File: src/rtl/reg_alu_sequencer_pkg.sv
// Shared definitions for the register-bank execute stage: opcodes, FSM states
// and default widths.
package reg_alu_sequencer_pkg;

  localparam int DATA_W_DEF = 32;
  localparam int ADDR_W_DEF = 2;

  typedef enum logic [2:0] {
    OP_NOP = 3'b000,
    OP_ADD = 3'b001,
    OP_SUB = 3'b010,
    OP_AND = 3'b011,
    OP_OR  = 3'b100,
    OP_XOR = 3'b101,
    OP_SLT = 3'b110,
    OP_MUL = 3'b111
  } op_e;

  typedef enum logic [1:0] {
    IDLE = 2'd0,
    READ = 2'd1,
    EXEC = 2'd2,
    WB   = 2'd3
  } state_e;

endpackage

File: src/rtl/reg_alu_sequencer_if.sv
// Instruction handshake plus register-bank read/write bus seen by the execute
// stage. slave = execute stage view, master = upstream/bank view.
interface reg_alu_sequencer_if
  import reg_alu_sequencer_pkg::*;
#(
  parameter int DATA_W = DATA_W_DEF,
  parameter int ADDR_W = ADDR_W_DEF
) ();

  logic              instr_valid;
  logic              instr_ready;
  logic [2:0]        instr_op;
  logic [ADDR_W-1:0] instr_sr1;
  logic [ADDR_W-1:0] instr_sr2;
  logic [ADDR_W-1:0] instr_dr;
  logic [ADDR_W-1:0] sr1;
  logic [ADDR_W-1:0] sr2;
  logic [DATA_W-1:0] rdData1;
  logic [DATA_W-1:0] rdData2;
  logic [ADDR_W-1:0] dr;
  logic [DATA_W-1:0] wrData;
  logic              write;

  modport slave (
    input  instr_valid, instr_op, instr_sr1, instr_sr2, instr_dr,
    input  rdData1, rdData2,
    output instr_ready, sr1, sr2, dr, wrData, write
  );

  modport master (
    output instr_valid, instr_op, instr_sr1, instr_sr2, instr_dr,
    output rdData1, rdData2,
    input  instr_ready, sr1, sr2, dr, wrData, write
  );

endinterface

File: src/rtl/reg_alu_sequencer_mul.sv
// Iterative shift-add multiplier, one multiplier bit per cycle. product_lo and
// done are combinational so the final step's sum is usable in the same cycle.
module seq_mul_shift_add #(
  parameter int DATA_W = 32
) (
  input  logic              clk,
  input  logic              rst_n,
  input  logic              start,
  input  logic [DATA_W-1:0] a,
  input  logic [DATA_W-1:0] b,
  output logic [DATA_W-1:0] product_lo,
  output logic              done
);

  localparam int CNT_W = $clog2(DATA_W);
  localparam logic [CNT_W-1:0] CNT_LAST = CNT_W'(DATA_W - 1);

  logic [DATA_W-1:0] acc_q, acc_d;
  logic [DATA_W-1:0] mcand_q, mcand_d;
  logic [DATA_W-1:0] mplier_q, mplier_d;
  logic [CNT_W-1:0]  cnt_q, cnt_d;
  logic              run_q, run_d;
  logic [DATA_W-1:0] step_sum;

  always_comb begin
    step_sum = acc_q + (mplier_q[0] ? mcand_q : '0);
    acc_d    = acc_q;
    mcand_d  = mcand_q;
    mplier_d = mplier_q;
    cnt_d    = cnt_q;
    run_d    = run_q;
    if (start) begin
      acc_d    = '0;
      mcand_d  = a;
      mplier_d = b;
      cnt_d    = '0;
      run_d    = 1'b1;
    end else if (run_q) begin
      acc_d    = step_sum;
      mcand_d  = mcand_q << 1;
      mplier_d = mplier_q >> 1;
      cnt_d    = cnt_q + 1'b1;
      if (cnt_q == CNT_LAST) run_d = 1'b0;
    end
  end

  always_ff @(posedge clk) begin
    if (!rst_n) begin
      run_q <= 1'b0;
      cnt_q <= '0;
    end else begin
      run_q <= run_d;
      cnt_q <= cnt_d;
    end
  end

  always_ff @(posedge clk) begin
    acc_q    <= acc_d;
    mcand_q  <= mcand_d;
    mplier_q <= mplier_d;
  end

  assign product_lo = step_sum;
  assign done       = run_q && (cnt_q == CNT_LAST);

endmodule

File: src/rtl/reg_alu_sequencer.sv
// Execute stage: accepts one reg-reg instruction, reads the bank, computes the
// ALU/MUL result and writes it back, with zero/carry flags.
module reg_alu_sequencer
  import reg_alu_sequencer_pkg::*;
#(
  parameter int DATA_W = DATA_W_DEF,
  parameter int ADDR_W = ADDR_W_DEF
) (
  input  logic                clk,
  input  logic                rst_n,
  reg_alu_sequencer_if.slave  bus,
  output logic                done,
  output logic                zero_flag,
  output logic                carry_flag,
  output logic                busy
);

  state_e            state_q, state_d;
  op_e               op_q, op_d;
  logic [DATA_W-1:0] opa_q, opa_d, opb_q, opb_d;
  logic [ADDR_W-1:0] sr1_q, sr1_d, sr2_q, sr2_d, dr_q, dr_d;
  logic [DATA_W-1:0] wrdata_q, wrdata_d;
  logic              write_q, write_d, done_q, done_d;
  logic              zero_q, zero_d, carry_q, carry_d;

  logic              mul_start, mul_done, exec_fin;
  logic [DATA_W-1:0] mul_prod, exec_res;
  logic [DATA_W:0]   alu_r;

  // Returns {carry, result}; MUL and NOP yield zero here.
  function automatic logic [DATA_W:0] alu(input op_e op, input logic [DATA_W-1:0] a,
                                          input logic [DATA_W-1:0] b);
    logic signed [DATA_W-1:0] sa, sb;
    logic [DATA_W:0]          r;
    sa = a;
    sb = b;
    case (op)
      OP_ADD:  r = {1'b0, a} + {1'b0, b};
      OP_SUB:  r = {1'b0, a} - {1'b0, b};
      OP_AND:  r = {1'b0, a & b};
      OP_OR:   r = {1'b0, a | b};
      OP_XOR:  r = {1'b0, a ^ b};
      OP_SLT:  r = {{DATA_W{1'b0}}, (sa < sb)};
      default: r = '0;
    endcase
    return r;
  endfunction

  seq_mul_shift_add #(.DATA_W(DATA_W)) u_mul (
    .clk        (clk),
    .rst_n      (rst_n),
    .start      (mul_start),
    .a          (bus.rdData1),
    .b          (bus.rdData2),
    .product_lo (mul_prod),
    .done       (mul_done)
  );

  assign alu_r    = alu(op_q, opa_q, opb_q);
  assign exec_res = (op_q == OP_MUL) ? mul_prod : alu_r[DATA_W-1:0];
  assign exec_fin = (op_q != OP_MUL) || mul_done;

  always_ff @(posedge clk) begin
    if (!rst_n) begin
      state_q  <= IDLE;
      sr1_q    <= '0;
      sr2_q    <= '0;
      dr_q     <= '0;
      wrdata_q <= '0;
      write_q  <= 1'b0;
      done_q   <= 1'b0;
      zero_q   <= 1'b0;
      carry_q  <= 1'b0;
    end else begin
      state_q  <= state_d;
      sr1_q    <= sr1_d;
      sr2_q    <= sr2_d;
      dr_q     <= dr_d;
      wrdata_q <= wrdata_d;
      write_q  <= write_d;
      done_q   <= done_d;
      zero_q   <= zero_d;
      carry_q  <= carry_d;
    end
  end

  always_ff @(posedge clk) begin
    op_q  <= op_d;
    opa_q <= opa_d;
    opb_q <= opb_d;
  end

  always_comb begin
    state_d = state_q;
    case (state_q)
      IDLE:    if (bus.instr_valid) state_d = READ;
      READ:    state_d = EXEC;
      EXEC:    if (exec_fin) state_d = WB;
      WB:      state_d = IDLE;
      default: state_d = IDLE;
    endcase
  end

  // write/done/result registers load on the EXEC->WB edge so they are live in WB.
  always_comb begin
    op_d      = op_q;
    opa_d     = opa_q;
    opb_d     = opb_q;
    sr1_d     = sr1_q;
    sr2_d     = sr2_q;
    dr_d      = dr_q;
    wrdata_d  = wrdata_q;
    zero_d    = zero_q;
    carry_d   = carry_q;
    write_d   = 1'b0;
    done_d    = 1'b0;
    mul_start = 1'b0;
    case (state_q)
      IDLE: begin
        if (bus.instr_valid) begin
          op_d  = op_e'(bus.instr_op);
          dr_d  = bus.instr_dr;
          sr1_d = bus.instr_sr1;
          sr2_d = bus.instr_sr2;
        end
      end
      READ: begin
        opa_d     = bus.rdData1;
        opb_d     = bus.rdData2;
        mul_start = (op_q == OP_MUL);
      end
      EXEC: begin
        if (exec_fin) begin
          done_d   = 1'b1;
          write_d  = (op_q != OP_NOP);
          wrdata_d = exec_res;
          if (op_q != OP_NOP) begin
            zero_d  = (exec_res == '0);
            carry_d = alu_r[DATA_W];
          end
        end
      end
      default: ;
    endcase
  end

  assign bus.instr_ready = rst_n && (state_q == IDLE);
  assign bus.sr1         = sr1_q;
  assign bus.sr2         = sr2_q;
  assign bus.dr          = dr_q;
  assign bus.wrData      = wrdata_q;
  assign bus.write       = write_q;
  assign done            = done_q;
  assign zero_flag       = zero_q;
  assign carry_flag      = carry_q;
  assign busy            = (state_q != IDLE);

endmodule
File: src/flat_wrapper.sv
// flat-port wrapper written by rule: the top's interface ports become plain ports
module reg_alu_sequencer_flat import reg_alu_sequencer_pkg::*;
#(
  parameter int DATA_W = DATA_W_DEF,
  parameter int ADDR_W = ADDR_W_DEF
)
  (clk, rst_n, done, zero_flag, carry_flag, busy, bus_instr_valid, bus_instr_op, bus_instr_sr1, bus_instr_sr2, bus_instr_dr, bus_rdData1, bus_rdData2, bus_instr_ready, bus_sr1, bus_sr2, bus_dr, bus_wrData, bus_write);
  reg_alu_sequencer_if #(.DATA_W(DATA_W), .ADDR_W(ADDR_W)) bus_i ();
  input  logic clk;
  input  logic rst_n;
  output logic done;
  output logic zero_flag;
  output logic carry_flag;
  output logic busy;
  input wire logic [$bits(bus_i.instr_valid)-1:0] bus_instr_valid;
  input wire logic [$bits(bus_i.instr_op)-1:0] bus_instr_op;
  input wire logic [$bits(bus_i.instr_sr1)-1:0] bus_instr_sr1;
  input wire logic [$bits(bus_i.instr_sr2)-1:0] bus_instr_sr2;
  input wire logic [$bits(bus_i.instr_dr)-1:0] bus_instr_dr;
  input wire logic [$bits(bus_i.rdData1)-1:0] bus_rdData1;
  input wire logic [$bits(bus_i.rdData2)-1:0] bus_rdData2;
  output wire logic [$bits(bus_i.instr_ready)-1:0] bus_instr_ready;
  output wire logic [$bits(bus_i.sr1)-1:0] bus_sr1;
  output wire logic [$bits(bus_i.sr2)-1:0] bus_sr2;
  output wire logic [$bits(bus_i.dr)-1:0] bus_dr;
  output wire logic [$bits(bus_i.wrData)-1:0] bus_wrData;
  output wire logic [$bits(bus_i.write)-1:0] bus_write;
  assign bus_i.instr_valid = bus_instr_valid;
  assign bus_i.instr_op = bus_instr_op;
  assign bus_i.instr_sr1 = bus_instr_sr1;
  assign bus_i.instr_sr2 = bus_instr_sr2;
  assign bus_i.instr_dr = bus_instr_dr;
  assign bus_i.rdData1 = bus_rdData1;
  assign bus_i.rdData2 = bus_rdData2;
  assign bus_instr_ready = bus_i.instr_ready;
  assign bus_sr1 = bus_i.sr1;
  assign bus_sr2 = bus_i.sr2;
  assign bus_dr = bus_i.dr;
  assign bus_wrData = bus_i.wrData;
  assign bus_write = bus_i.write;
  reg_alu_sequencer #(.DATA_W(DATA_W), .ADDR_W(ADDR_W)) u_core (.clk(clk), .rst_n(rst_n), .bus(bus_i), .done(done), .zero_flag(zero_flag), .carry_flag(carry_flag), .busy(busy));
endmodule
File: config.mk
export PLATFORM = ihp-sg13g2
export DESIGN_NAME = reg_alu_sequencer_flat
export DESIGN_NICKNAME = d
export VERILOG_FILES = /design/src/rtl/reg_alu_sequencer_pkg.sv /design/src/rtl/reg_alu_sequencer_if.sv /design/src/rtl/reg_alu_sequencer_mul.sv /design/src/rtl/reg_alu_sequencer.sv /design/src/flat_wrapper.sv
export SDC_FILE = /design/constraint.sdc
export NUM_CORES = 1
export LEC_CHECK = 0
export BUFFER_PORTS_ARGS = -buffer_cell sg13g2_buf_4
export CELL_PAD_IN_SITES_DETAIL_PLACEMENT = 2
export CELL_PAD_IN_SITES_GLOBAL_PLACEMENT = 2
export CORE_ASPECT_RATIO = 1.5
export CORE_MARGIN = 20
export CORE_UTILIZATION = 39
export DETAILED_ROUTE_END_ITERATION = 7
export PLACE_DENSITY = 0.88
export SLEW_MARGIN = 20
export SYNTH_ARGS = -nofsm -noshare
export SYNTH_HDL_FRONTEND = slang
export SYNTH_HIERARCHICAL = 1
export SYNTH_SLANG_ARGS = --single-unit
export TNS_END_PERCENT = 50
File: constraint.sdc
create_clock -name clk -period 3.1 [get_ports clk]
set_input_delay 0.155 -clock clk [delete_from_list [all_inputs] [get_ports clk]]
set_output_delay 0.155 -clock clk [all_outputs]
set_load 0.03 [all_outputs]
==> results of run 1 <==
==> worst min-delay path by stage <==
| stage | start | end | slack, ps | cells past startpoint |
|---|---|---|---|---|
| after floorplan | rst_n | u_core/u_mul/run_q$_SDFF_PN0_ | 230 | 2 |
| after global placement | u_core/bus.wrData[28]$_SDFFE_PN0P_ | u_core/bus.wrData[28]$_SDFFE_PN0P_ | 290 | 2 |
| after detailed placement | u_core/bus.sr1[1]$_SDFFE_PN0P_ | u_core/bus.sr1[1]$_SDFFE_PN0P_ | 290 | 2 |
| after CTS | bus_rdData2[4] | u_core/opb_q[4]$_DFFE_PP_ | 20 | 3 |
| after global routing | bus_rdData2[24] | u_core/u_mul/mplier_q[24]$_DFFE_PP_ | 20 | 3 |
| final | bus_rdData2[7] | u_core/opb_q[7]$_DFFE_PP_ | 70 | 3 |
==> layout by cell type, fill, tap and decap left out, drive strengths merged, types with 38 or more instances in the layout <==
cell type  Yosys  final
xnor2         69     69
dfrbpq       213    213
a21o          55     55
a21oi        209    209
nor3          81     81
buf          254    674
o21ai        296    296
or2           38     38
mux2          59     59
nor2b         60     60
inv           87     87
and2          98     98
nand2b        43     43
nor2         244    244
a221oi        67     67
nand2        319    319
a22oi         54     54
nand3         88     88
xor2          49     49
tiehi          2    213
==> metal layers <==
| metal | global-route usage, % | part of all wire, % |
|---|---|---|
| Metal4 | 1.02 | 10 |
| Metal5 | 0 | 0.050 |
| Metal2 | 36.3 | 52 |
| Metal3 | 17.6 | 38 |
==> where the power goes <==
group | internal (mW) | switching [mW] | total [mW]
registers | 5.00 | 0.816 | 5.82
logic | 3.53 | 5.93 | 9.46
clock network | 1.57 | 0.919 | 2.49
total | 10.1 | 7.66 | 17.8
==> metrics by stage <==
| stage | utilization [%] | power [mW] | cell area [sq um] |
|---|---|---|---|
| 2_1_floorplan | - | 11.2 | 34000 |
| 3_3_place_gp | 44.9 | 13.3 | 36700 |
| 3_5_place_dp | 44.9 | 13.9 | 36700 |
| 4_1_cts | 47.1 | 16.6 | 38600 |
| 5_1_grt | 47.8 | 18.6 | 39100 |
| 6_report | 47.8 | 17.8 | 39100 |
==> timing repair <==
action,in CTS,in global routing
endpoints found under the setup margin,1,11
gates resized for setup,19,77
gates cloned,0,0
pin swaps,36,69
setup buffers,39,52
==> logic make-up after synthesis <==
family,after synthesis,share of synthesized area [%]
mux,59,3.29
xor+xnor,118,5.27
compound gates,681,21.1
flops,213,32.1
buf+inv,341,8.81
other cells,2,0.0447
simple gates,1108,29.4
==> Yosys cell counts (3+ instances only) <==
master,instances,share of area (%)
and2_1,98,2.7
inv_1,83,1.4
nand2b_1,42,1.2
a22oi_1,54,1.8
nor2_2,5,0.17
nand2_1,317,7.1
or2_1,38,1.1
and3_2,3,0.12
nand3_1,88,2.5
mux2_1,59,3.3
a221oi_1,67,3.0
nor2_1,239,5.3
o21ai_1,296,8.3
buf_2,41,1.1
nand4_1,34,1.1
nor2b_2,3,0.12
xor2_1,49,2.2
and3_1,15,0.59
a21oi_1,207,5.8
nor3_1,79,2.2
nor4_1,21,0.70
buf_8,12,0.87
buf_4,21,0.94
buf_1,177,4.0
or3_1,22,0.86
a21o_1,54,2.1
dfrbpq_1,213,32
xnor2_1,69,3.1
and4_1,14,0.63
or4_1,10,0.45
nand3b_1,16,0.63
nor2b_1,57,1.6
inv_2,4,0.089
buf_16,3,0.42
==> area by class of cell <==
class / instances / area, sq um / area share, %
multi-input combinational: 1966 / 19400 / 49.5
sequential: 213 / 10500 / 26.8
timing repair buffer: 640 / 5740 / 14.7
tie: 213 / 1550 / 3.95
clock buffer: 34 / 1520 / 3.89
inverter: 87 / 483 / 1.23
==> worst max-delay path: cells and delay by family (launching register included) <==
kind | cells | cell delay (ps)
AND/OR/NAND/NOR | 11 | 1540
AO/OA/AOI/OAI | 8 | 890
flip-flops | 1 | 190
buffers and inverters | 4 | 470
XOR/XNOR | 2 | 310
==> state kept, by name (all words and copies together) (netlist names), 2 cells and up <==
register	cells
u_core/opb_q	32
u_core/u_mul/cnt_q	5
u_core/bus.sr2	2
u_core/u_mul/acc_q	32
u_core/opa_q	32
u_core/u_mul/mcand_q	32
u_core/op_q	3
u_core/u_mul/mplier_q	32
u_core/bus.wrData	32
u_core/state_q	2
u_core/bus.sr1	2
u_core/bus.dr	2
==> metrics.md, run 1 <==
| Metric | Value |
|---|---|
| Placed instance count | `3,045` |
| Cts bufs inserted | `32` |
| Max-slew violation count | `0` |
| Mean post-synth cell area | `12.9 sq um` |
| Critical path launch point | `u_core/u_mul/mcand_q[0]$_SDFFCE_PN0P_` |
| Worst setup margin | `-440 ps` |
| Non-Filler Instances | `3,153` |
| MaxCap Viol Count | `0` |
| Worst R2R End | `u_core/zero_flag$_SDFFE_PN0P_` |
| DRT Wirelength | `122,000 um` |
| Hold crit path type | `primary input to flip-flop` |
| Die X-Extent | `~280 um` |
| I/O Pins | `120` |
| Post-route minimum period | `3540 ps` |
| Cells after Synth | `2,522` |
| R2R depth | `25` |
| Hold Buf Count CTS | `0` |
| DR pass1 iterations | `5` |
| P&R area growth vs syn | `20.4%` |
| Tap Cells | `0` |
| Reg2reg start | `u_core/u_mul/mcand_q[0]$_SDFFCE_PN0P_` |
| Metal2 WL | `63,800 um` |
| Htree depth | `2` |
| Failing checks | `negative setup slack` |
| Die Ht | `between 300 and 400 um` |
| Sequential area share after synthesis | `about a third` |
| FF-to-FF setup slack | `-440 ps` |
| Max VDD drop | `8.13 mV` |
| # nets final | `3,229` |
| Netlist cell types | `roughly 40` |
| Slew HR | `roughly three quarters` |
| Outcome | `complete, but fails checks` |
| Slowest cell on crit path | `or4_1` |
| Crit path capture type | `flip-flop` |
| Vias in the first global route | `21,215` |
| Drt initial violations | `2,332` |
| First-pass GRT wire length | `approximately 170,000 um` |
| Detailed placer's ending HPWL | `83,900 um` |
| CTS clock-pin slew for the worst setup and hold paths | `30 ps` |
| Initial antenna violation count | `1` |
| Leak | `2790 nW` |
| Final critical-path share of the clock period | `114%` |
| All-Layer GR Usage | `between 10% and 20%` |
| Fillers | `between 5,000 and 6,000` |
| CTS tree | `done` |
| WHS | `69.2 ps` |
| Total gr overflow | `0` |
| Core box area | `about 82,000 sq um` |
| Clock Tree Buf Depth | `3` |
| Final ANT Viol Nets | `0` |
| #FFs+latches synth | `213` |
| Crit Path Max Fanout | `3` |
| Critical path type | `flip-flop to flip-flop` |
| Routed length on Metal4 | `12,600 um` |
| Slew @ Worst Pin | `636 ps` |
| Wire per inst | `38.8 um` |
| Arrival time at the worst endpoint | `3680 ps` |
| # clock sinks | `between 200 and 250` |
| Max-fanout violation count | `0` |
| RSZ-0062 raised after global routing | `true` |
| Synth Cell Area | `32,500 sq um` |
| Setup Total Neg Slack | `-901 ps` |
| Max Fclk | `0.282 GHz` |
| DP Worst Slack | `-293 ps` |
| PD cells | `454 nW/um^2` |
| Worst setup SP type | `flip-flop` |
| Hold Fails Final Rpt | `0` |
| Root Driver | `buf_16` |
| Yosys synthesis warning count | `5` |
| Buffers added on ports | `~120` |
| Clock Skews | `slightly above 9 ps` |
| Setup crit end | `u_core/zero_flag$_SDFFE_PN0P_` |
| Setup-failing EPs final | `3` |
| Rows | `92` |
| Antenna diode count | `0` |
| DR WL Metal3 | `45,900 um` |
| Routability cong. | `0.509` |
| Die Area | `about 110,000 sq um` |
| Layout cell share with drive strength beyond 1 | `9.55%` |
| Via count | `22,418` |
| Average vias per placed instance | `between 7 and 8` |
| CP required | `3240 ps` |
| Starting Density | `39.7%` |
| Largest net degree at the start of global routing | `9` |
| Max incr delay on CP | `~220 ps` |
| Residual DRC | `0` |
| Worst skew pair latency | `270 ps` |
| Ys flop type | `dfrbpq_1` |
Note: power is estimated with default switching activity, not from simulation.
==> run 2: changes to the inputs <==
Settings changed: BUFFER_PORTS_ARGS -buffer_cell sg13g2_buf_4 to -buffer_cell sg13g2_buf_2, CELL_PAD_IN_SITES_DETAIL_PLACEMENT 2 to unset, CELL_PAD_IN_SITES_GLOBAL_PLACEMENT 2 to unset, CORE_UTILIZATION 39 to 52, PLACE_DENSITY 0.88 to 0.77.
==> run 2 against run 1 <==
Flip-flop and latch count is the same; first-iteration DRC count shrank 31%; die area shrank 22%; wire length shrank 35%; final area shrank 4.1%; combinational power shrank 18%; clock power shrank 3%; highest routed layer unchanged; maximum frequency grew 10%; critical path type unchanged; via count shrank 12%; cell count shrank 3.4%; power shrank 11%; largest power group unchanged; clock-buffer cell count is the same; the flow still finishes with violations (negative setup slack).
==> metrics.md, run 2 (synthesis gave the netlist of run 1 again) <==
| Metric | Value |
|---|---|
| Outcome | `complete, but fails checks (unchanged)` |
| Failing checks | `negative setup slack (unchanged)` |
| Core box area | `61,500 sq um (was 81,800 sq um)` |
| Rows | `80 (was 92)` |
| RSZ-0062 raised after global routing | `true (unchanged)` |
| Max Fclk | `0.311 GHz (was 0.282 GHz)` |
| Die X-Extent | `244 um (was 276 um)` |
| Setup crit end | `u_core/zero_flag$_SDFFE_PN0P_ (unchanged)` |
| Tap Cells | `0 (unchanged)` |
| FF-to-FF setup slack | `-120 ps (was -440 ps)` |
| MaxCap Viol Count | `0 (unchanged)` |
| Final Util | `61.0% (was 47.8%)` |
| Initial antenna violation count | `0 (was 1)` |
| Layout cell share with drive strength beyond 1 | `7.75% (was 9.55%)` |
| Worst skew pair latency | `260 ps (was 270 ps)` |
| Final Cell Area | `37,500 sq um (was 39,100 sq um)` |
| DR pass1 iterations | `5 (unchanged)` |
| First-pass GRT wire length | `121,000 um (was 166,000 um)` |
| Leak | `1690 nW (was 2790 nW)` |
| Total gr overflow | `0 (unchanged)` |
| DP Area | `35,500 sq um (was 36,700 sq um)` |
| # nets final | `3,122 (was 3,229)` |
| Root Driver | `buf_16 (unchanged)` |
| Post-route minimum period | `3220 ps (was 3540 ps)` |
| Crit Path Max Fanout | `5 (was 3)` |
| Worst setup SP type | `flip-flop (unchanged)` |
| Most frequent cells in the layout | `380 x buf_1, 316 x nand2_1, 296 x o21ai_1, 235 x nor2_1, 213 x tiehi (was 462 x buf_1, 314 x nand2_1, 296 x o21ai_1, 232 x nor2_1, 213 x tiehi)` |
| Crit path capture type | `flip-flop (unchanged)` |
| PD cells | `422 nW/um^2 (was 454 nW/um^2)` |
| Hold crit path type | `primary input to flip-flop (unchanged)` |
| Drt initial violations | `1,602 (was 2,332)` |
| Slew @ Worst Pin | `436 ps (was 636 ps)` |
| Sequential Area | `10,500 sq um (about the same)` |
| Arrival time at the worst endpoint | `3350 ps (was 3680 ps)` |
| CP required | `3230 ps (was 3240 ps)` |
| Starting Density | `52.8% (was 39.7%)` |
| Htree depth | `2 (unchanged)` |
| Buffers added on ports | `119 (unchanged)` |
| CTS clock-pin slew for the worst setup and hold paths | `30 ps (about the same)` |
| Fillers | `3,386 (was 5,601)` |
| Final critical-path share of the clock period | `104% (was 114%)` |
| Max-slew violation count | `0 (unchanged)` |
| Antenna diode count | `0 (unchanged)` |
| P&R area growth vs syn | `15.5% (was 20.4%)` |
| Detailed placer's ending HPWL | `64,300 um (was 83,900 um)` |
| Residual DRC | `0 (unchanged)` |
| Critical path type | `flip-flop to flip-flop (unchanged)` |
| Reg2reg start | `u_core/u_mul/mcand_q[4]$_DFFE_PP_ (was u_core/u_mul/mcand_q[0]$_SDFFCE_PN0P_)` |
| Clock Tree Buf Depth | `3 (unchanged)` |
| Max VDD drop | `11.9 mV (was 8.13 mV)` |
| Cts bufs inserted | `32 (unchanged)` |
| Final ANT Viol Nets | `0 (unchanged)` |
| Wire per inst | `25.9 um (was 38.8 um)` |
| Hold Buf Count CTS | `0 (unchanged)` |
| Die Ht | `346 um (was 394 um)` |
| Commonest non-fill, non-tap cell in the layout | `buf_1 (unchanged)` |
| CTS tree | `done (unchanged)` |
| # clock sinks | `213 (unchanged)` |
| Hold Fails Final Rpt | `0 (unchanged)` |
| Max-fanout violation count | `0 (unchanged)` |
| Average vias per placed instance | `6.51 (was 7.11)` |
| Critical path launch point | `u_core/u_mul/mcand_q[4]$_DFFE_PP_ (was u_core/u_mul/mcand_q[0]$_SDFFCE_PN0P_)` |
| Die Area | `84,500 sq um (was 108,000 sq um)` |
| Routability cong. | `0.555 (was 0.509)` |
| Multi-input gate area | `19,300 sq um (was 19,400 sq um)` |
| Slew HR | `82.6% (was 74.7%)` |
| Worst setup margin | `-118 ps (was -440 ps)` |
| All-Layer GR Usage | `12.0% (was 13.2%)` |
| R2R depth | `25 (unchanged)` |
| Setup-failing EPs final | `2 (was 3)` |
| Setup Total Neg Slack | `-172 ps (was -901 ps)` |
| Via count | `19,826 (was 22,418)` |
| Worst R2R End | `u_core/zero_flag$_SDFFE_PN0P_ (unchanged)` |
| I/O Pins | `120 (unchanged)` |
| Vias in the first global route | `18,016 (was 21,215)` |
| Largest net degree at the start of global routing | `9 (unchanged)` |
| Clock Skews | `10.9 ps (was 9.07 ps)` |
| DRT Wirelength | `79,000 um (was 122,000 um)` |
run 2: final cells by class:
class | count | area share (%)
clock buffer | 34 | 4.05
sequential | 213 | 27.8
tie | 213 | 4.12
inverter | 87 | 1.28
multi-input combinational | 1966 | 51.3
timing repair buffer | 533 | 11.4
run 2: power by group:
| part | internal, mW | switching (mW) |
|---|---|---|
| clock | 1.57 | 0.834 |
| combinational | 3.19 | 4.55 |
| sequential | 4.98 | 0.703 |
run 2: timing repair:
| action | CTS | global route |
|---|---|---|
| endpoints found under the setup margin | 1 | 8 |
| setup buffers | 31 | 15 |
| pin swaps | 13 | 43 |
| hold endpoints to repair | 0 | 0 |
| resized for setup | 8 | 34 |
run 2: worst max-delay path: stages, from the launching register on:
cell and delay [ps]:
dfrbpq_2 190, buf_8 80, a22oi_1 80, or3_1 120, nand4_1 90, buf_4 110
and3_1 110, o21ai_1 130, a21oi_2 100, o21ai_1 160, a21oi_2 110, buf_2 110
nor2_2 90, xor2_1 120, nand2_1 70, o21ai_1 70, a22oi_1 110, o21ai_1 70
a221oi_1 140, and4_1 230, and4_1 150, nand4_1 120, nor3_1 130, nand4_1 130
or4_1 180, o21ai_1 80
run 2: metal layers:
layer   vias to the layer above  GRT usage, %  wire length, um
Metal1                     9666             -                -
Metal3                     1236          16.5            30800
Metal5                        -             0              133
Metal2                     8907          31.8            39300
Metal4                       17          1.11             8870
run 2: how the worst min path moves through the flow:
stage                                              start                                  to  slack, ps  cells past startpoint
after global placement    u_core/bus.sr2[0]$_SDFFE_PN0P_      u_core/bus.sr2[0]$_SDFFE_PN0P_        290                      2
final                                     bus_rdData2[4]           u_core/opb_q[4]$_DFFE_PP_         70                      3
after floorplan                                    rst_n       u_core/u_mul/run_q$_SDFF_PN0_        230                      2
after detailed placement  u_core/bus.sr2[0]$_SDFFE_PN0P_      u_core/bus.sr2[0]$_SDFFE_PN0P_        290                      2
after CTS                                bus_rdData1[10]  u_core/u_mul/mcand_q[10]$_DFFE_PP_         30                      3
after global routing                     bus_rdData1[10]  u_core/u_mul/mcand_q[10]$_DFFE_PP_         40                      3
run 2: metrics by stage:
step / power [mW] / worst slack (ps) / instances / hold slack (ps)
finish: 15.8 / -118 / 3046 / 72.2
global route: 16.8 / -338 / 3046 / 37.9
CTS: 15.6 / 3.40 / 3035 / 33.0
detailed placement: 13.1 / -73.3 / 2970 / 291
global placement: 12.8 / -31.5 / 2970 / 287
floorplan: 11.2 / 234 / 2733 / 234
==> run 3: changes to the inputs <==
Settings changed: CORE_MARGIN 20 to 25.
Clock period 3.1 ns to 3.2 ns, I/O delays scaled along.
==> run 3 against run 2 <==
Critical path type unchanged; worst hold slack better by 5.3 ps; maximum frequency grew 0.97%; critical endpoint unchanged; the flow now finishes without violations; die area is 7.1% higher; clock skew hardly changed; power down 5.6%; global-route usage down 1.2 points; clock power decreased by 3%; utilization is 1.6 points lower; largest power group unchanged.
==> metrics.md, run 3 (synthesis gave the netlist of run 1 again) <==
| Metric | Value |
|---|---|
| Outcome | `completed (was complete, but fails checks)` |
| Cts bufs inserted | `32 (unchanged)` |
| Clock Tree Buf Depth | `3 (unchanged)` |
| CP Buf/Inv Count | `2 (was 3)` |
| Leak | `1720 nW (was 1690 nW)` |
| All-Layer GR Usage | `10.8% (was 12.0%)` |
| DRT Wirelength | `76,600 um (was 79,000 um)` |
| First-pass GRT wire length | `117,000 um (was 121,000 um)` |
| Vias in the first global route | `17,390 (was 18,016)` |
| Average vias per placed instance | `6.45 (was 6.51)` |
| Htree depth | `2 (unchanged)` |
| Hold Buf Count CTS | `0 (unchanged)` |
| Worst path top cell family by delay | `simple AND/OR/NAND/NOR gates (unchanged)` |
| P&R area growth vs syn | `12.5% (was 15.5%)` |
| Placed instance count | `2,894 (was 2,970)` |
| PD cells | `409 nW/um^2 (was 422 nW/um^2)` |
| Die X-Extent | `254 um (was 244 um)` |
| CTS clock-pin slew for the worst setup and hold paths | `30 ps (about the same)` |
| Post-route minimum period | `3190 ps (was 3220 ps)` |
| Worst setup SP type | `flip-flop (unchanged)` |
| Max-slew violation count | `0 (unchanged)` |
| Layout cell share with drive strength beyond 1 | `7.18% (was 7.75%)` |
| Die Ht | `356 um (was 346 um)` |
| # clock sinks | `213 (unchanged)` |
| Setup Total Neg Slack | `0 ps (was -172 ps)` |
| Max Fclk | `0.314 GHz (was 0.311 GHz)` |
| Total gr overflow | `0 (unchanged)` |
| Slew @ Worst Pin | `556 ps (was 436 ps)` |
| Die Area | `90,500 sq um (was 84,500 sq um)` |
| Root Driver | `buf_16 (unchanged)` |
| Hold crit path type | `primary input to flip-flop (unchanged)` |
| Crit path capture type | `flip-flop (unchanged)` |
| Antenna diode count | `0 (unchanged)` |
| Drt initial violations | `1,580 (was 1,602)` |
| Max-fanout violation count | `0 (unchanged)` |
| Largest net degree at the start of global routing | `9 (unchanged)` |
| Setup-failing EPs final | `0 (was 2)` |
| Hold Fails Final Rpt | `0 (unchanged)` |
| Initial antenna violation count | `0 (unchanged)` |
| Routability cong. | `0.544 (was 0.555)` |
| Final Util | `59.4% (was 61.0%)` |
| I/O Pins | `120 (unchanged)` |
| Detailed placer's ending HPWL | `62,700 um (was 64,300 um)` |
| CP required | `3330 ps (was 3230 ps)` |
| Via count | `18,933 (was 19,826)` |
| WHS | `77.5 ps (was 72.2 ps)` |
| Crit Path Max Fanout | `4 (was 5)` |
| CTS tree | `done (unchanged)` |
| Max incr delay on CP | `240 ps (was 230 ps)` |
| Worst skew pair latency | `260 ps (about the same)` |
| # nets final | `3,013 (was 3,122)` |
| Rows | `80 (unchanged)` |
| Slowest cell on crit path | `and4_2 (was and4_1)` |
| RSZ-0062 raised after global routing | `true (unchanged)` |
| Arrival time at the worst endpoint | `3320 ps (was 3350 ps)` |
| Max VDD drop | `9.46 mV (was 11.9 mV)` |
| Buffers added on ports | `119 (unchanged)` |
| Clock Skews | `10.4 ps (was 10.9 ps)` |
| Slew HR | `77.8% (was 82.6%)` |
| Final ANT Viol Nets | `0 (unchanged)` |
| Final critical-path share of the clock period | `99.6% (was 104%)` |
| Core box area | `61,500 sq um (unchanged)` |
| Final Power | `14.9 mW (was 15.8 mW)` |
| Residual DRC | `0 (unchanged)` |
| Commonest non-fill, non-tap cell in the layout | `nand2_1 (was buf_1)` |
| Most frequent cells in the layout | `317 x nand2_1, 296 x o21ai_1, 289 x buf_1, 238 x nor2_1, 213 x tiehi (was 380 x buf_1, 316 x nand2_1, 296 x o21ai_1, 235 x nor2_1, 213 x tiehi)` |
| MaxCap Viol Count | `0 (unchanged)` |
| Most used cell, CP | `o21ai_1 (unchanged)` |
| Starting Density | `52.8% (unchanged)` |
| Wire per inst | `26.1 um (was 25.9 um)` |
| Critical path type | `flip-flop to flip-flop (unchanged)` |
| DR pass1 iterations | `7 (was 5)` |
| Non-Filler Instances | `2,937 (was 3,046)` |
| Tap Cells | `0 (unchanged)` |
[run 3: routing by layer]
metal | vias up | GRT usage [%] | wire length, um
Metal1 | 9448 | - | -
Metal2 | 8553 | 27.6 | 37100
Metal3 | 924 | 16.2 | 32800
Metal4 | 8 | 0.567 | 6660
Metal5 | - | 0 | 22
[run 3: worst paths after layout]
| kind | start | to | slack [ps] | cells after the start |
|---|---|---|---|---|
| worst min register to register | u_core/bus.wrData[12]$_SDFFE_PN0P_ | u_core/bus.wrData[12]$_SDFFE_PN0P_ | 300 | 2 |
| worst max-delay path | u_core/u_mul/acc_q[1]$_SDFFE_PP0P_ | u_core/zero_flag$_SDFFE_PN0P_ | 10 | 25 |
| worst max register to register | u_core/u_mul/acc_q[1]$_SDFFE_PP0P_ | u_core/zero_flag$_SDFFE_PN0P_ | 10 | 25 |
| worst min-delay path | bus_rdData2[2] | u_core/opb_q[2]$_DFFE_PP_ | 80 | 3 |
[run 3: power breakdown]
group | internal (mW) | switching (mW) | total [mW]
clock | 1.52 | 0.816 | 2.34
combinational | 2.84 | 4.24 | 7.08
sequential | 4.82 | 0.706 | 5.53
[run 3: stage by stage]
stage,area [sq um],worst slack (ps)
finish,36600,12.8
global route,36600,-180
CTS,36500,1.03
detailed placement,34900,-112
global placement,34900,-32.2
floorplan,34000,334
[run 3: timing repair]
| action | in CTS | in global routing |
|---|---|---|
| setup buffers | 4 | 5 |
| gates resized for setup | 4 | 14 |
| pin swaps | 5 | 22 |
| endpoints found under the hold margin | 0 | 0 |
| setup endpoints to repair | 1 | 5 |
[run 3: layout make-up]
cell class	count	area, sq um
fillers	3461	25000
multi-input cells	1966	19200
flip-flops and latches	213	10400
repair buffers	424	3330
tie cells	213	1550
clock buffers	34	1520
inverters	87	481
[run 3: worst register-to-register path, delay by kind of cell, from the launching register on]
family / cells / stage delay (ps)
AO/OA/AOI/OAI: 9 / 860
flip-flops: 1 / 200
buffers and inverters: 2 / 230
AND/OR/NAND/NOR: 13 / 1670
XOR/XNOR: 1 / 100
